This design was run with modified .lib files in place of the original ASAP7 PDK's. Gate delays, capacitances and power were changed (see the excerpt below), so these are not the results of the original ASAP7. The PDK's .lef, .gds and wire RC files are unchanged.

<file path="config.mk">
export PLATFORM = asap7
export DESIGN_NAME = macc_sched
export DESIGN_NICKNAME = d
export VERILOG_FILES = /design/src/rtl/macc_sched.sv
export SDC_FILE = /design/constraint.sdc
export NUM_CORES = 1
export LEC_CHECK = 0
export BUFFER_PORTS_ARGS = -buffer_cell BUFx3_ASAP7_75t_R
export CORE_MARGIN = 1
export CORE_UTILIZATION = 57
export CORNER = WC
export DETAILED_ROUTE_END_ITERATION = 16
export HOLD_SLACK_MARGIN = 2.0
export PLACE_DENSITY = 0.78
export SLEW_MARGIN = 20
export SYNTH_ARGS = -nofsm -noshare
export SYNTH_HDL_FRONTEND = slang
export SYNTH_SLANG_ARGS = --single-unit
export WC_NLDM_LIB_FILES = /design/modified/asap7sc7p5t_AO_RVT_SS_nldm_211120.lib /design/modified/asap7sc7p5t_INVBUF_RVT_SS_nldm_220122.lib /design/modified/asap7sc7p5t_OA_RVT_SS_nldm_211120.lib /design/modified/asap7sc7p5t_SIMPLE_RVT_SS_nldm_211120.lib /design/modified/asap7sc7p5t_SEQ_RVT_SS_nldm_220123.lib
</file>
<file path="constraint.sdc">
# times in ps, capacitances in fF
create_clock -name CLK -period 1401 [get_ports CLK]
set_input_delay 140.1 -clock CLK [delete_from_list [all_inputs] [get_ports CLK]]
set_output_delay 140.1 -clock CLK [all_outputs]
set_load 2 [all_outputs]
</file>
<file path="src/rtl/macc_sched.sv">
// Compute scheduler for the matrix accelerator: walks i/j/k over NxN operands,
// issuing A/B reads and accumulating each dot product before writing it into C.
module macc_sched #(
  parameter int ADDR_MSB = 11,
  parameter int ROW_LOG2 = 6,
  parameter int DATA_W   = 32
) (
  input  logic              CLK,
  input  logic              RST_L,
  input  logic              start,
  input  logic              abort,
  input  logic [6:0]        dim,
  output logic              busy,
  output logic              done,
  output logic              err,
  output logic [ADDR_MSB:0] a_addr,
  output logic [ADDR_MSB:0] b_addr,
  input  logic [DATA_W-1:0] a_rdata,
  input  logic [DATA_W-1:0] b_rdata,
  output logic [ADDR_MSB:0] c_addr,
  output logic [DATA_W-1:0] c_wdata,
  output logic              c_we
);

  localparam int AW   = ADDR_MSB + 1;
  localparam int CW   = ROW_LOG2;
  localparam int NMAX = 1 << ROW_LOG2;

  typedef enum logic [1:0] {IDLE, ISSUE, DRAIN, WRITE} state_t;

  state_t            state_q, state_d;
  logic [CW-1:0]     i_q, i_d, j_q, j_d, k_q, k_d, nm1_q, nm1_d;
  logic [AW-1:0]     a_addr_q, a_addr_d, b_addr_q, b_addr_d, c_addr_q, c_addr_d;
  logic [DATA_W-1:0] acc_q, acc_d, c_wdata_q, c_wdata_d, prod;
  logic              busy_q, busy_d, done_q, done_d, err_q, err_d, c_we_q, c_we_d;
  logic              rvld_q, rvld_d, first_q, first_d;
  logic [CW-1:0]     kn, jn, in_;

  // Row-major word address: row in the upper bits, column in the lower.
  function automatic logic [AW-1:0] rc(input logic [CW-1:0] r, input logic [CW-1:0] c);
    return AW'({r, c});
  endfunction

  always_comb begin
    state_d   = state_q;
    i_d       = i_q;
    j_d       = j_q;
    k_d       = k_q;
    nm1_d     = nm1_q;
    a_addr_d  = a_addr_q;
    b_addr_d  = b_addr_q;
    c_addr_d  = c_addr_q;
    c_wdata_d = c_wdata_q;
    acc_d     = acc_q;
    done_d    = 1'b0;
    err_d     = 1'b0;
    c_we_d    = 1'b0;
    rvld_d    = 1'b0;
    first_d   = 1'b0;
    kn        = k_q + CW'(1);
    jn        = j_q + CW'(1);
    in_       = i_q + CW'(1);
    // Low DATA_W bits of the product are identical for signed and unsigned.
    prod      = a_rdata * b_rdata;

    if (rvld_q) acc_d = first_q ? prod : acc_q + prod;

    unique case (state_q)
      IDLE: begin
        if (start && !abort) begin
          if (dim != 7'd0 && int'(dim) <= NMAX) begin
            nm1_d    = CW'(dim - 7'd1);
            i_d      = '0;
            j_d      = '0;
            k_d      = '0;
            a_addr_d = rc('0, '0);
            b_addr_d = rc('0, '0);
            state_d  = ISSUE;
          end else begin
            err_d = 1'b1;
          end
        end
      end
      ISSUE: begin
        rvld_d  = 1'b1;
        first_d = (k_q == '0);
        if (k_q == nm1_q) begin
          state_d = DRAIN;
        end else begin
          k_d      = kn;
          a_addr_d = rc(i_q, kn);
          b_addr_d = rc(kn, j_q);
        end
      end
      DRAIN: begin
        // acc_d already includes the final product returning this cycle.
        state_d   = WRITE;
        c_we_d    = 1'b1;
        c_addr_d  = rc(i_q, j_q);
        c_wdata_d = acc_d;
      end
      WRITE: begin
        k_d = '0;
        if (j_q == nm1_q) begin
          j_d = '0;
          if (i_q == nm1_q) begin
            state_d = IDLE;
            done_d  = 1'b1;
          end else begin
            i_d      = in_;
            a_addr_d = rc(in_, '0);
            b_addr_d = rc('0, '0);
            state_d  = ISSUE;
          end
        end else begin
          j_d      = jn;
          a_addr_d = rc(i_q, '0);
          b_addr_d = rc('0, jn);
          state_d  = ISSUE;
        end
      end
      default: state_d = IDLE;
    endcase

    // Abort pre-empts everything, including a pending write.
    if (abort && state_q != IDLE) begin
      state_d   = IDLE;
      c_we_d    = 1'b0;
      done_d    = 1'b0;
      rvld_d    = 1'b0;
      a_addr_d  = a_addr_q;
      b_addr_d  = b_addr_q;
      c_addr_d  = c_addr_q;
      c_wdata_d = c_wdata_q;
    end

    busy_d = (state_d != IDLE);
  end

  always_ff @(posedge CLK or negedge RST_L) begin
    if (!RST_L) begin
      state_q   <= IDLE;
      i_q       <= '0;
      j_q       <= '0;
      k_q       <= '0;
      nm1_q     <= '0;
      a_addr_q  <= '0;
      b_addr_q  <= '0;
      c_addr_q  <= '0;
      c_wdata_q <= '0;
      acc_q     <= '0;
      busy_q    <= 1'b0;
      done_q    <= 1'b0;
      err_q     <= 1'b0;
      c_we_q    <= 1'b0;
      rvld_q    <= 1'b0;
      first_q   <= 1'b0;
    end else begin
      state_q   <= state_d;
      i_q       <= i_d;
      j_q       <= j_d;
      k_q       <= k_d;
      nm1_q     <= nm1_d;
      a_addr_q  <= a_addr_d;
      b_addr_q  <= b_addr_d;
      c_addr_q  <= c_addr_d;
      c_wdata_q <= c_wdata_d;
      acc_q     <= acc_d;
      busy_q    <= busy_d;
      done_q    <= done_d;
      err_q     <= err_d;
      c_we_q    <= c_we_d;
      rvld_q    <= rvld_d;
      first_q   <= first_d;
    end
  end

  assign busy    = busy_q;
  assign done    = done_q;
  assign err     = err_q;
  assign a_addr  = a_addr_q;
  assign b_addr  = b_addr_q;
  assign c_addr  = c_addr_q;
  assign c_wdata = c_wdata_q;
  assign c_we    = c_we_q;

endmodule

</file>
<file path="asap7_excerpts/config.mk">
# From asap7/config.mk (excerpt)
# The design's config.mk overrides what is set with ?=.
export DONT_USE_CELLS          = *x1p*_ASAP7* *xp*_ASAP7*
export DONT_USE_CELLS          += SDF* ICG*
export IO_PLACER_H             ?= M4
export IO_PLACER_V             ?= M5
export MIN_ROUTING_LAYER       ?= M2
export MIN_CLK_ROUTING_LAYER   ?= M4
export MAX_ROUTING_LAYER       ?= M7
</file>
<file path="asap7_excerpts/tech.lef">
# From asap7/lef/asap7_tech_1x_201209.lef (excerpt)
LAYER M2
  TYPE ROUTING ;
  DIRECTION HORIZONTAL ;
  WIDTH 0.018 ;
  PITCH 0.045 0.036 ;
END M2
LAYER M3
  TYPE ROUTING ;
  DIRECTION VERTICAL ;
  PITCH 0.036 ;
  WIDTH 0.018 ;
END M3
LAYER M4
  TYPE ROUTING ;
  DIRECTION HORIZONTAL ;
  PITCH 0.048 ;
  WIDTH 0.024 ;
END M4
LAYER M5
  TYPE ROUTING ;
  DIRECTION VERTICAL ;
  PITCH 0.048 ;
  WIDTH 0.024 ;
END M5
LAYER M6
  TYPE ROUTING ;
  DIRECTION HORIZONTAL ;
  PITCH 0.064 ;
  WIDTH 0.032 ;
END M6
LAYER M7
  TYPE ROUTING ;
  DIRECTION VERTICAL ;
  PITCH 0.064 ;
  WIDTH 0.032 ;
  TYPE ROUTING ;
  DIRECTION VERTICAL ;
END M7
# From asap7/lef/asap7sc7p5t_28_R_1x_220121a.lef (excerpt)
SITE asap7sc7p5t
  CLASS CORE ;
  SIZE 0.054 BY 0.270 ;
END asap7sc7p5t
</file>
<file path="asap7_excerpts/setRC.tcl">
# From asap7/setRC.tcl (excerpt)
# Resistance in kohm and capacitance in fF, per um of wire. Final timing uses extracted values instead.
set_layer_rc -layer M2 -resistance 4.62311E-02 -capacitance 1.84542E-01
set_layer_rc -layer M3 -resistance 3.63251E-02 -capacitance 1.53955E-01
set_layer_rc -layer M4 -resistance 2.03083E-02 -capacitance 1.89434E-01
set_layer_rc -layer M5 -resistance 1.93005E-02 -capacitance 1.71593E-01
set_layer_rc -layer M6 -resistance 1.18619E-02 -capacitance 1.76146E-01
set_layer_rc -layer M7 -resistance 1.25311E-02 -capacitance 1.47030E-01
set_wire_rc -signal -resistance 3.23151E-02 -capacitance 1.73323E-01
set_wire_rc -clock -resistance 5.13971E-02 -capacitance 1.44549E-01
</file>
<file path="asap7_excerpts/modified/cells.lib">
/* modified .lib (not the original values) */
/* Excerpt of the modified library that the flow read. It holds, for a selection of cell families,
   the type with the most total area after synthesis of run 1. It also covers part of the worst
   setup path after synthesis of run 1. Delay tables are given for some arcs of that path, cut to
   the rows and columns near its slews and loads. Of an arc's conditions, only those that set its
   delay on the path are kept. Further tables are examples, with their first few index points only.
   Units and nominal conditions, the same in each file, are given once. Everything else is left out.
   */
/* /design/modified/asap7sc7p5t_AO_RVT_SS_nldm_211120.lib (modified) */
library (asap7sc7p5t_AO_RVT_SS_nldm_211120) {
  delay_model : table_lookup;
  capacitive_load_unit (1,ff);
  leakage_power_unit : "1pW";
  time_unit : "1ps";
  voltage_unit : "1V";
  input_threshold_pct_fall : 50;
  input_threshold_pct_rise : 50;
  nom_voltage : 0.63;
  output_threshold_pct_fall : 50;
  output_threshold_pct_rise : 50;
  slew_lower_threshold_pct_fall : 10;
  slew_lower_threshold_pct_rise : 10;
  slew_upper_threshold_pct_fall : 90;
  slew_upper_threshold_pct_rise : 90;
  lu_table_template (delay_template_7x7_x1) {
    variable_1 : input_net_transition;
    variable_2 : total_output_net_capacitance;
  }
  cell (AO21x1_ASAP7_75t_R) {
    area : 0.08748;
    leakage_power () {
      value : 2536.96;
    }
    pin (Y) {
      direction : output;
      function : "(A1 * A2) + (B)";
      timing () {
        related_pin : "A1";
        timing_sense : positive_unate;
        timing_type : combinational;
        cell_rise (delay_template_7x7_x1) {
          index_1 ("5, 10, 20");
          index_2 ("0.72, 1.44");
          values ( \
            "13.737, 16.6602", \
            "14.44, 17.3649", \
            "15.7996, 18.7054" \
          );
        }
      }
    }
    pin (A1) {
      direction : input;
      capacitance : 0.514506;
    }
    pin (A2) {
      direction : input;
      capacitance : 0.528252;
    }
    pin (B) {
      direction : input;
      capacitance : 0.529141;
    }
  }
}
/* /design/modified/asap7sc7p5t_INVBUF_RVT_SS_nldm_220122.lib (modified) */
library (asap7sc7p5t_INVBUF_RVT_SS_nldm_211120) {
  lu_table_template (delay_template_7x7_x1) {
    variable_1 : input_net_transition;
    variable_2 : total_output_net_capacitance;
  }
  cell (BUFx2_ASAP7_75t_R) {
    area : 0.0729;
    leakage_power () {
      value : 2753.41;
    }
    pin (Y) {
      direction : output;
      function : "A";
    }
    pin (A) {
      direction : input;
      capacitance : 0.42546;
    }
  }
  cell (BUFx6f_ASAP7_75t_R) {
    area : 0.1458;
    pin (Y) {
      direction : output;
      function : "A";
      timing () {
        related_pin : "A";
        timing_sense : positive_unate;
        timing_type : combinational;
        cell_rise (delay_template_7x7_x1) {
          index_1 ("5, 10");
          index_2 ("2.88, 5.76, 11.52, 23.04");
          values ( \
            "18.0695, 21.4027, 27.3168, 38.5011", \
            "19.7432, 23.1332, 28.9978, 40.201" \
          );
        }
      }
    }
    pin (A) {
      direction : input;
      capacitance : 0.940162;
    }
  }
  cell (INVx1_ASAP7_75t_R) {
    area : 0.04374;
    leakage_power () {
      value : 968.806;
    }
    pin (Y) {
      direction : output;
      function : "!A";
      timing () {
        related_pin : "A";
        timing_sense : negative_unate;
        timing_type : combinational;
        cell_rise (delay_template_7x7_x1) {
          index_1 ("10, 20");
          index_2 ("0.72, 1.44, 2.88");
          values ( \
            "8.19385, 11.4976, 17.9838", \
            "10.647, 14.0202, 20.5209" \
          );
        }
      }
    }
    pin (A) {
      direction : input;
      capacitance : 0.416712;
    }
  }
}
/* /design/modified/asap7sc7p5t_OA_RVT_SS_nldm_211120.lib (modified) */
library (asap7sc7p5t_OA_RVT_SS_nldm_211120) {
  lu_table_template (delay_template_7x7_x1) {
    variable_1 : input_net_transition;
    variable_2 : total_output_net_capacitance;
  }
  cell (OA21x2_ASAP7_75t_R) {
    area : 0.10206;
    leakage_power () {
      value : 2795.16;
    }
    pin (Y) {
      direction : output;
      function : "(A1 * B) + (A2 * B)";
    }
    pin (A1) {
      direction : input;
      capacitance : 0.456574;
    }
    pin (A2) {
      direction : input;
      capacitance : 0.483202;
    }
    pin (B) {
      direction : input;
      capacitance : 0.473131;
    }
  }
  cell (OA31x2_ASAP7_75t_R) {
    area : 0.2187;
    pin (Y) {
      direction : output;
      function : "(A1 * B1) + (A2 * B1) + (A3 * B1)";
      timing () {
        related_pin : "A2";
        timing_sense : positive_unate;
        timing_type : combinational;
        cell_rise (delay_template_7x7_x1) {
          index_1 ("5, 10, 20");
          index_2 ("1.44, 2.88, 5.76");
          values ( \
            "30.5679, 35.6748, 44.3201", \
            "31.7609, 36.8514, 45.5214", \
            "34.3015, 39.4012, 48.0691" \
          );
        }
      }
    }
    pin (A1) {
      direction : input;
      capacitance : 0.730824;
    }
    pin (A2) {
      direction : input;
      capacitance : 0.734614;
    }
    pin (A3) {
      direction : input;
      capacitance : 0.89364;
    }
    pin (B1) {
      direction : input;
      capacitance : 0.414881;
    }
  }
}
/* /design/modified/asap7sc7p5t_SIMPLE_RVT_SS_nldm_211120.lib (modified) */
library (asap7sc7p5t_SIMPLE_RVT_SS_nldm_211120) {
  lu_table_template (delay_template_7x7_x1) {
    variable_1 : input_net_transition;
    variable_2 : total_output_net_capacitance;
  }
  power_lut_template (power_template_7x7_x1) {
    variable_1 : input_transition_time;
    variable_2 : total_output_net_capacitance;
  }
  cell (AND2x2_ASAP7_75t_R) {
    area : 0.08748;
    leakage_power () {
      value : 2506.89;
    }
    pin (Y) {
      direction : output;
      function : "(A * B)";
      internal_power () {
        related_pin : "B";
        rise_power (power_template_7x7_x1) {
          index_1 ("5, 10, 20");
          index_2 ("1.44, 2.88, 5.76");
          values ( \
            "0.124963, 0.130408, 0.135244", \
            "0.123435, 0.128519, 0.133487", \
            "0.120239, 0.124948, 0.129639" \
          );
        }
      }
    }
    pin (A) {
      direction : input;
      capacitance : 0.429596;
    }
    pin (B) {
      direction : input;
      capacitance : 0.470772;
    }
  }
  cell (AND5x1_ASAP7_75t_R) {
    area : 0.11664;
    pin (Y) {
      direction : output;
      function : "(A * B * C * D * E)";
      timing () {
        related_pin : "E";
        timing_sense : positive_unate;
        timing_type : combinational;
        cell_rise (delay_template_7x7_x1) {
          index_1 ("10, 20, 40");
          index_2 ("5.76, 11.52, 23.04");
          values ( \
            "53.8795, 75.784, 118.659", \
            "55.019, 76.9341, 119.808", \
            "56.9059, 78.8266, 121.695" \
          );
        }
      }
    }
    pin (A) {
      direction : input;
      capacitance : 0.461783;
    }
    pin (B) {
      direction : input;
      capacitance : 0.415763;
    }
    pin (C) {
      direction : input;
      capacitance : 0.414492;
    }
    pin (D) {
      direction : input;
      capacitance : 0.414215;
    }
    pin (E) {
      direction : input;
      capacitance : 0.450714;
    }
  }
  cell (FAx1_ASAP7_75t_R) {
    area : 0.20412;
    leakage_power () {
      value : 4454.81;
    }
    pin (CON) {
      direction : output;
      function : "(!A * !B) + (!A * !CI) + (!B * !CI)";
      internal_power () {
        related_pin : "CI";
        when : "(!A * B)";
        rise_power (power_template_7x7_x1) {
          index_1 ("5, 10, 20");
          index_2 ("0.72, 1.44");
          values ( \
            "0.191916, 0.1926", \
            "0.190746, 0.191927", \
            "0.187774, 0.189245" \
          );
        }
      }
    }
    pin (SN) {
      direction : output;
      function : "(A * B * !CI) + (A * !B * CI) + (!A * B * CI) + (!A * !B * !CI)";
      timing () {
        related_pin : "A";
        timing_sense : positive_unate;
        timing_type : combinational;
        when : "(B * !CI)";
        cell_fall (delay_template_7x7_x1) {
          index_1 ("10, 20, 40, 80, 160");
          index_2 ("0.72, 1.44");
          values ( \
            "43.1989, 59.2538", \
            "45.3624, 61.468", \
            "49.1018, 65.2951", \
            "55.7121, 72.3545", \
            "65.8507, 84.231" \
          );
        }
      }
    }
    pin (A) {
      direction : input;
      capacitance : 1.42921;
    }
    pin (B) {
      direction : input;
      capacitance : 1.5638;
    }
    pin (CI) {
      direction : input;
      capacitance : 1.18668;
    }
  }
  cell (NAND2x1_ASAP7_75t_R) {
    area : 0.08748;
    leakage_power () {
      value : 1825.62;
    }
    pin (Y) {
      direction : output;
      function : "(!A) + (!B)";
      timing () {
        related_pin : "A";
        timing_sense : negative_unate;
        timing_type : combinational;
        cell_rise (delay_template_7x7_x1) {
          index_1 ("5, 10");
          index_2 ("0.72, 1.44");
          values ( \
            "8.60483, 11.3333", \
            "9.55001, 12.3019" \
          );
        }
      }
    }
    pin (A) {
      direction : input;
      capacitance : 0.934148;
    }
    pin (B) {
      direction : input;
      capacitance : 0.933688;
    }
  }
  cell (NOR2x1_ASAP7_75t_R) {
    area : 0.08748;
    leakage_power () {
      value : 2285.78;
    }
    pin (Y) {
      direction : output;
      function : "(!A * !B)";
      timing () {
        related_pin : "A";
        timing_sense : negative_unate;
        timing_type : combinational;
        cell_rise (delay_template_7x7_x1) {
          index_1 ("5, 10, 20");
          index_2 ("0.72, 1.44, 2.88");
          values ( \
            "11.1558, 14.8758, 22.2348", \
            "12.4614, 16.2091, 23.5983", \
            "14.7218, 18.4974, 25.9316" \
          );
        }
      }
    }
    pin (A) {
      direction : input;
      capacitance : 0.648741;
    }
    pin (B) {
      direction : input;
      capacitance : 0.659401;
    }
  }
  cell (OR3x1_ASAP7_75t_R) {
    area : 0.08748;
    leakage_power () {
      value : 1886.73;
    }
    pin (Y) {
      direction : output;
      function : "(A) + (B) + (C)";
    }
    pin (A) {
      direction : input;
      capacitance : 0.538195;
    }
    pin (B) {
      direction : input;
      capacitance : 0.500685;
    }
    pin (C) {
      direction : input;
      capacitance : 0.501196;
    }
  }
  cell (OR4x1_ASAP7_75t_R) {
    area : 0.10206;
    pin (Y) {
      direction : output;
      function : "(A) + (B) + (C) + (D)";
      timing () {
        related_pin : "C";
        timing_sense : positive_unate;
        timing_type : combinational;
        cell_rise (delay_template_7x7_x1) {
          index_1 ("10, 20");
          index_2 ("0.72, 1.44, 2.88");
          values ( \
            "17.0618, 20.8446, 28.0502", \
            "19.8786, 23.6383, 30.8497" \
          );
        }
      }
    }
    pin (A) {
      direction : input;
      capacitance : 0.542908;
    }
    pin (B) {
      direction : input;
      capacitance : 0.499682;
    }
    pin (C) {
      direction : input;
      capacitance : 0.495736;
    }
    pin (D) {
      direction : input;
      capacitance : 0.514447;
    }
  }
  cell (TIEHIx1_ASAP7_75t_R) {
    area : 0.04374;
    leakage_power () {
      value : 1.26394;
    }
    pin (H) {
      direction : output;
      function : "1";
    }
  }
  cell (XNOR2x2_ASAP7_75t_R) {
    area : 0.16038;
    leakage_power () {
      value : 2984.76;
    }
    pin (Y) {
      direction : output;
      function : "(A * B) + (!A * !B)";
      timing () {
        related_pin : "B";
        timing_sense : negative_unate;
        timing_type : combinational;
        when : "!A";
        cell_fall (delay_template_7x7_x1) {
          index_1 ("10, 20, 40");
          index_2 ("1.44, 2.88, 5.76");
          values ( \
            "50.2852, 55.6141, 64.1933", \
            "53.1539, 58.472, 67.064", \
            "58.2971, 63.624, 72.2078" \
          );
        }
      }
    }
    pin (A) {
      direction : input;
      capacitance : 0.703709;
    }
    pin (B) {
      direction : input;
      capacitance : 0.669857;
    }
  }
}
/* /design/modified/asap7sc7p5t_SEQ_RVT_SS_nldm_220123.lib (modified) */
library (asap7sc7p5t_SEQ_RVT_SS_nldm_220123) {
  lu_table_template (delay_template_7x7) {
    variable_1 : input_net_transition;
    variable_2 : total_output_net_capacitance;
  }
  power_lut_template (passive_power_template_7x1) {
    variable_1 : input_transition_time;
  }
  cell (DFFASRHQNx1_ASAP7_75t_R) {
    area : 0.37908;
    leakage_power () {
      value : 3603.95;
    }
    pin (QN) {
      direction : output;
      function : "IQN";
      timing () {
        related_pin : "CLK";
        timing_sense : non_unate;
        timing_type : rising_edge;
        cell_rise (delay_template_7x7) {
          index_1 ("5, 10, 20");
          index_2 ("0.72, 1.44, 2.88");
          values ( \
            "44.4925, 49.2897, 57.2444", \
            "45.5793, 50.3852, 58.3375", \
            "47.7731, 52.5836, 60.5369" \
          );
        }
      }
    }
    pin (CLK) {
      direction : input;
      capacitance : 0.316807;
      internal_power () {
        when : "(!D * !RESETN * !SETN * !QN)";
        rise_power (passive_power_template_7x1) {
          index_1 ("5, 10, 20");
          values ( \
            "0.301421, 0.299188, 0.295653" \
          );
        }
      }
    }
    pin (D) {
      direction : input;
      capacitance : 0.385302;
    }
    pin (RESETN) {
      direction : input;
      capacitance : 0.513938;
    }
    pin (SETN) {
      direction : input;
      capacitance : 0.749279;
    }
    ff (IQN,IQNN) {
      clear : "!SETN";
      clocked_on : "CLK";
      next_state : "!D";
      preset : "!RESETN";
    }
  }
}
</file>
Results with the modified .lib:
Cells and area after synthesis of run 1, for the excerpt's cell types
Cells by type: FAx1 (number 409, area 83.485 µm²); AND2x2 (number 553, area 48.376 µm²); DFFASRHQNx1 (number 126, area 47.764 µm²); INVx1 (number 823, area 35.998 µm²); XNOR2x2 (number 180, area 28.868 µm²); BUFx2 (number 177, area 12.903 µm²); NAND2x1 (number 143, area 12.510 µm²); AO21x1 (number 102, area 8.923 µm²); OA21x2 (number 84, area 8.573 µm²); NOR2x1 (number 72, area 6.299 µm²); OR3x1 (number 56, area 4.899 µm²); OA31x2 (number 9, area 1.968 µm²); OR4x1 (number 10, area 1.021 µm²); AND5x1 (number 7, area 0.816 µm²); BUFx6f (number 3, area 0.437 µm²); TIEHIx1 (number 1, area 0.044 µm²); other types (28) (number 465, area 58.889 µm²); all cells (number 3220, area 361.774 µm²).

Worst setup path after synthesis of run 1, arc by arc
No wires, ideal clock.

Path type: input -> register. Input arrival: 140.1 ps.

Arcs: BUFx6f (timing arc A to Y, edges rise to rise, input transition 0.0 ps, load 6.45 fF, cell delay 20.4 ps); BUFx2 (timing arc A to Y, edges rise to rise, input transition 18.9 ps, load 5.61 fF, cell delay 38.6 ps); BUFx2 (timing arc A to Y, edges rise to rise, input transition 39.8 ps, load 5.43 fF, cell delay 44.4 ps); BUFx2 (timing arc A to Y, edges rise to rise, input transition 39.0 ps, load 6.74 fF, cell delay 48.0 ps); BUFx2 (timing arc A to Y, edges rise to rise, input transition 46.9 ps, load 4.73 fF, cell delay 44.0 ps); AND2x2 (timing arc B to Y, edges rise to rise, input transition 35.0 ps, load 1.18 fF, cell delay 21.2 ps); FAx1 (timing arc CI to CON, edges rise to fall, input transition 10.0 ps, load 1.17 fF, cell delay 18.7 ps); OR2x2 (timing arc A to Y, edges fall to fall, input transition 30.1 ps, load 0.43 fF, cell delay 29.0 ps); BUFx2 (timing arc A to Y, edges fall to fall, input transition 9.7 ps, load 2.08 fF, cell delay 27.5 ps); FAx1 (timing arc A to SN, edges fall to fall, input transition 15.9 ps, load 1.43 fF, cell delay 60.3 ps); FAx1 (timing arc A to SN, edges fall to fall, input transition 47.3 ps, load 0.97 fF, cell delay 55.9 ps); OR3x1 (timing arc B to Y, edges fall to fall, input transition 37.9 ps, load 0.42 fF, cell delay 35.9 ps); (+17 left out); INVx1 (timing arc A to Y, edges fall to rise, input transition 10.2 ps, load 1.18 fF, cell delay 10.4 ps); FAx1 (timing arc CI to CON, edges rise to fall, input transition 14.6 ps, load 0.66 fF, cell delay 16.5 ps); XOR2x2 (timing arc A to Y, edges fall to rise, input transition 29.2 ps, load 0.70 fF, cell delay 49.6 ps); XNOR2x2 (timing arc A to Y, edges rise to fall, input transition 14.5 ps, load 0.70 fF, cell delay 48.6 ps); XNOR2x2 (timing arc A to Y, edges fall to rise, input transition 14.5 ps, load 0.70 fF, cell delay 41.1 ps); XNOR2x2 (timing arc A to Y, edges rise to fall, input transition 14.0 ps, load 0.70 fF, cell delay 48.5 ps); XNOR2x2 (timing arc A to Y, edges fall to rise, input transition 14.5 ps, load 0.67 fF, cell delay 41.0 ps); XNOR2x2 (timing arc B to Y, edges rise to fall, input transition 13.8 ps, load 1.67 fF, cell delay 52.2 ps); INVx1 (timing arc A to Y, edges fall to rise, input transition 19.1 ps, load 1.66 fF, cell delay 14.8 ps); AND5x1 (timing arc E to Y, edges rise to rise, input transition 20.1 ps, load 0.49 fF, cell delay 35.0 ps); OR4x1 (timing arc C to Y, edges rise to rise, input transition 12.9 ps, load 1.18 fF, cell delay 20.3 ps); OA31x2 (timing arc A2 to Y, edges rise to rise, input transition 17.1 ps, load 0.39 fF, cell delay 29.8 ps).

Arrival time: 1551.3 ps. Required time: 1381.1 ps. Path slack: -170.2 ps.

Results with the modified .lib:
==> impl_results.md, run 1 <==
- Cell family with most CP delay: adder cells
- Seq/Total Area, Yosys: 13.2%
- Vias: 25600
- Worst r2r src: acc_q[0]
- CTS Buf Count: 17
- Die Ht: 27.2 µm
- Routed wire per std cell: 1.94 µm
- Register Area: 47.8 µm²
- # DRC: 0
- WS Path Type: input pin to register
- Hold Fails Final Rpt: 0
- Clock transition at path regs: 15 ps
- DR pass1 iterations: 6
- Starting Density: 57.3%
- Setup_tns: 0 ps
- Worst r2r path cells: 29
- Gpl congestion: 0.610
- Top-area cell type share of the netlist area: 23.1%
- Synth async-reset ratio: 100%
- Layout area overhead: 11.0%
- Diode count: 0
- Clock Tree Buf Depth: 2
- CP peak stage delay: 61 ps
- Slew headroom: 34.9%
- Fmax achieved: 736 MHz
- Crit path from: b_rdata[6]
- Chip width: 27.2 µm
- TritonCTS Sinks: 126
- Worst path slowest cell: FAx1
- Routed Antenna Nets: 0
- Worst R2R End: acc_q[30]
- Pins Over Slew Limit: 0
- Syn avg cell area: 0.112 µm²
- Synth Register Bits: 126
- Mapped Area: 362 µm²
- DRT iter0 DRCs: 593
- Hold Slack: 45.3 ps
- Status: complete, no violations
- Slew @ Worst Pin: 208 ps
- Setup Skew: 13.7 ps
- IO Count: 147
- Worst-Skew Late Latency: 97 ps
- Most frequent cell after synthesis: INVx1
- Min Tclk post-route: 1359 ps
- Largest fanout on the critical path: 11
- Multi-input logic area: 264 µm²
- Vias in the first global route: 24200
- Total congestion overflow: 0
- DRT Wirelength: 7340 µm
- Most used cell, CP: FAx1
- Critical Path AT: 1424 ps
- Fraction of layout cells with a size suffix above 1: 40.8%
- DP Worst Slack: -51.8 ps
- H-tree depth: 4
- Total track usage: 12.4%
- Final #Nets: 4032
- CTS tree: built
- Hold-critical path depth: 1
- HP Class: register to register
- Period utilisation layout: 97.0%
- First-pass GRT wire length: 12000 µm
- Dpl hpwl: 6270 µm
- CP endpoint kind: register
- Synth unique cells: 44
- Data required, critical path: 1466 ps
- Top cell type by total area after synthesis: FAx1
- Post-synth top flop: DFFASRHQNx1
- Crit start category: input pin
- Fillers: 3248
- Core area: 632 µm²
- Syn. warnings: 1
- Final setup viols: 0
- Post-synthesis cell count: 3220
- Flop-to-flop setup slack: 480 ps
- Hold Startpoint: b_addr[5]
- WP buf/inv: 10
- Min setup slack post-route: 41.8 ps
- Hold Path End: b_addr[5]
- Die ar.: 739 µm²
- Largest net degree at the start of global routing: 77
- Synth top area cells: FAx1, AND2x2, DFFASRHQNx1
- Root Buffer: BUFx8
- Max-cap viol count: 0
- Routed vias/inst: 6.74
- Row Count: 93
- I/O Buffers: 146
- Commonest cells post-synth: INVx1, AND2x2, FAx1
area by class of cell:
type                            count  area share, %
Clock buffer                       18           1.37
Clock inverter                     14          0.487
Inverter                          823           8.98
Multi-Input combinational cell   2088           65.9
Sequential cell                   126           11.9
Tap cell                          233           1.69
Tie cell                          126           1.37
Timing Repair Buffer              366           8.33
placed cells by master (no fill, tap or decap), types with 7 or more instances in the layout:
cell type and count:
INVx1 820, AND2x2 550, FAx1 409, BUFx3 340, XNOR2x2 180, NAND2x1 143
DFFASRHQNx1 126, TIEHIx1 126, AO21x1 102, OA21x2 84, XOR2x2 73, NOR2x1 72
AND3x1 65, OR3x1 56, OR2x2 53, MAJx2 47, OAI21x1 37, OA211x2 32
AND4x1 25, AOI21x1 24, BUFx6f 23, BUFx16f 16, AO221x1 11, AO32x1 11
OR4x1 10, AO22x1 10, OR5x1 9, OA31x2 9, OAI22x1 8, AND5x1 7
XNOR2x1 7, AOI211x1 7, AO211x2 7
stage by stage:
step                      utilization [%]  instances  instance area (µm²)
after floorplan                         -       3345                  369
after global placement               62.3       3758                  394
after detailed placement             62.3       3758                  394
after CTS                            63.5       3790                  401
after global routing                 63.5       3794                  401
final                                63.5       3794                  401
logic make-up (layout without fill, tap and decap cells):
| group | after synthesis | count (layout) | share of synthesized area (%) |
|---|---|---|---|
| other cells | 1 | 126 | 0.0121 |
| compound gates | 366 | 366 | 11.9 |
| xor+xnor | 261 | 261 | 11.6 |
| flops | 126 | 126 | 13.2 |
| simple gates | 1005 | 1005 | 24.8 |
| fa+ha+maj | 456 | 456 | 24.8 |
| buf+inv | 1005 | 1221 | 13.7 |
per-layer routing:
metal	routed length, µm	global-route usage [%]	part of all wire [%]	up-vias
M5	122	1.62	1.7	2
M1	-	-	-	9188
M4	935	2.57	13	124
M6	1	0	0.014	0
M2	2480	30.0	34	14600
M3	3810	26.1	52	1698
M7	0	0	0	-
state kept, by name, summed over array words and instances (netlist names):
signal and cells:
a_addr 12, acc_q 32, b_addr 6, busy 1, c_addr 12, c_wdata 32
c_we 1, done 1, err 1, first_q 1, i_q 6, j_q 6
k_q 6, nm1_q 6, rvld_q 1, state_q 2
timing repair:
item,4_1_cts,5_1_grt
setup buffers,0,4
endpoints found under the setup margin,0,2
gates resized for setup,0,2
hold buffers,0,0
hold endpoints to repair,0,0
how the worst max path moves through the flow:
stage	slack, ps	cells past startpoint	endpoint
floorplan	-72	38	c_wdata[31]
global placement	-29	37	c_wdata[31]
detailed placement	-52	38	c_wdata[31]
CTS	31	38	c_wdata[31]
global route	-1	39	c_wdata[31]
finish	42	39	c_wdata[31]
Power of run 1 is left out: the tool's default activity adds up to more than one toggle a clock period on the data nets, which glitch-free logic cannot reach.
==> inputs of run 2 (changes only) <==
BUFFER_PORTS_ARGS = -buffer_cell BUFx2_ASAP7_75t_R   (was -buffer_cell BUFx3_ASAP7_75t_R)
CORE_MARGIN = not set   (was 1)
Results with the modified .lib:
==> run 2 against run 1 <==
  * Utilization up 0.37 points
  * Cell area is 0.58% higher
  * Count of clock-buffer cells in the layout shrank 1
  * Non-clock buffer count up 28
  * Clock skew decreased by 1.3 ps
  * Sequential share of layout area down 0.068 points
  * Via count up 1.9%
  * Setup slack better by 15 ps
  * Routed wire length grew 3.3%
  * Global-route usage grew 0.48 points
  * Final cell count up 0.74%
==> impl_results.md, run 2 (same netlist as run 1, synthesis figures left out) <==
- Total congestion overflow: 0 (unchanged)
- CTS tree: built (unchanged)
- WL M4: 1030 µm (was 935 µm)
- Pins Over Slew Limit: 0 (unchanged)
- Row Count: 93 (unchanged)
- Layout area overhead: 11.6% (was 11.0%)
- DRT Wirelength: 7590 µm (was 7340 µm)
- Max-cap viol count: 0 (unchanged)
- H-tree depth: 4 (unchanged)
- Register Area: 47.8 µm² (unchanged)
- Die ar.: 739 µm² (unchanged)
- Core area: 632 µm² (unchanged)
- Dpl hpwl: 6470 µm (was 6270 µm)
- Most used cell, CP: FAx1 (unchanged)
- Total track usage: 12.9% (was 12.4%)
- First-pass GRT wire length: 12400 µm (was 12000 µm)
- Fillers: 3207 (was 3248)
- Gpl congestion: 0.613 (was 0.610)
- Slew @ Worst Pin: 220 ps (was 208 ps)
- Min setup slack post-route: 56.7 ps (was 41.8 ps)
- Crit start category: input pin (unchanged)
- Die Ht: 27.2 µm (unchanged)
- Worst path slowest cell: XNOR2x2 (was FAx1)
- Largest net degree at the start of global routing: 69 (was 77)
- Data required, critical path: 1465 ps (was 1466 ps)
- Critical Path AT: 1408 ps (was 1424 ps)
- Period utilisation layout: 96.0% (was 97.0%)
- DR pass1 iterations: 5 (was 6)
- Root Buffer: BUFx8 (unchanged)
- Flop-to-flop setup slack: 484 ps (was 480 ps)
- Commonest non-fill, non-tap cells in the layout: INVx1, AND2x2, FAx1 (unchanged)
- # DRC: 0 (unchanged)
- Hold Buf Count CTS: 0 (unchanged)
- Post-CTS Setup Inserts: 0 (unchanged)
- Chip width: 27.2 µm (unchanged)
- IO Count: 147 (unchanged)
- DP Worst Slack: -33.0 ps (was -51.8 ps)
- Routed vias/inst: 6.82 (was 6.74)
- Vias in the first global route: 25100 (was 24200)
- Dpl cell area: 395 µm² (was 394 µm²)
- DRT iter0 DRCs: 641 (was 593)
- Post-CTS Resized: 0 (unchanged)
- Vias: 26100 (was 25600)
- Clock Tree Buf Depth: 2 (unchanged)
- CP endpoint kind: register (unchanged)
- Clock transition at path regs: 15 ps (about the same)
- TritonCTS Sinks: 126 (unchanged)
- Final #Nets: 4060 (was 4032)
- Fraction of layout cells with a size suffix above 1: 41.3% (was 40.8%)
- Slew headroom: 31.2% (was 34.9%)
- Multi-input logic area: 264 µm² (unchanged)
- Hold Fails Final Rpt: 0 (unchanged)
- Routed Antenna Nets: 0 (unchanged)
- M2 wire length: 2490 µm (was 2480 µm)
- Diode count: 0 (unchanged)
- Fmax achieved: 744 MHz (was 736 MHz)
- Finished Cell Area: 404 µm² (was 401 µm²)
- Final setup viols: 0 (unchanged)
- HP Class: register to register (unchanged)
- Commonest non-fill, non-tap cell in the layout: INVx1 (unchanged)
- Min Tclk post-route: 1344 ps (was 1359 ps)
- Setup Skew: 12.4 ps (was 13.7 ps)
- Starting Density: 57.3% (unchanged)
- I/O Buffers: 146 (unchanged)
- CP peak stage delay: 61 ps (about the same)
- CTS Buf Count: 17 (unchanged)
- Status: complete, no violations (unchanged)
- Largest fanout on the critical path: 14 (was 11)
- WS Path Type: input pin to register (unchanged)
- Routed wire per std cell: 1.99 µm (was 1.94 µm)
- M3 WL post-DR: 3880 µm (was 3810 µm)
- Unrepaired setup endpoints after global routing: no
- Worst-Skew Late Latency: 96 ps (was 97 ps)
run 2: changes by cell type in the layout (fill, tap and decap cells not counted), moves of 2 or more:
cell	change
BUFx6f	+14
CKINVDCx6p67	+4
BUFx2	+145
CKINVDCx8	+2
INVx5	-2
BUFx4f	-2
BUFx3	-129
run 2: final timing paths:
check / startpoint / end / cells after the start
worst min register to register: b_addr[5] / b_addr[5] / 1
min in group asynchronous: RST_L / b_addr[2] / 1
worst max-delay path: b_rdata[5] / c_wdata[31] / 40
max in group asynchronous: RST_L / c_wdata[30] / 2
worst min-delay path: b_addr[5] / b_addr[5] / 1
worst max register to register: acc_q[0] / acc_q[30] / 29
run 2: critical path: cells and delay by family:
family          cells  cell delay, ps
fa+ha+maj          11             423
compound gates      3              78
simple gates        7             190
xor+xnor            7             342
buf+inv            12             225
run 2: layout make-up:
cell class              instances  area share [%]
repair buffers                394            8.55
clock inverters                15           0.838
inverters                     823            8.93
flip-flops and latches        126            11.8
clock buffers                  17            1.31
well taps                     233            1.68
multi-input cells            2088            65.5
tie cells                     126            1.36
run 2: metrics by stage:
stage	setup TNS (ps)	hold slack [ps]	instances	util (%)
final	0	45.0	3822	63.9
after global routing	0	46.6	3822	63.9
after CTS	0	45.0	3822	63.9
after detailed placement	-56.4	45.1	3790	62.5
after global placement	-21.0	44.0	3790	62.5
after floorplan	-200	43.0	3345	-
run 2: routing by layer:
layer	global-route usage, %	part of all wire, %	vias to the layer above
M5	2.38	2.5	2
M6	0	0.053	0
M2	30.6	33	14800
M7	0	0	-
M1	-	-	9245
M4	2.75	14	157
M3	27.0	51	1866
Power of run 2 is left out for the same reason.
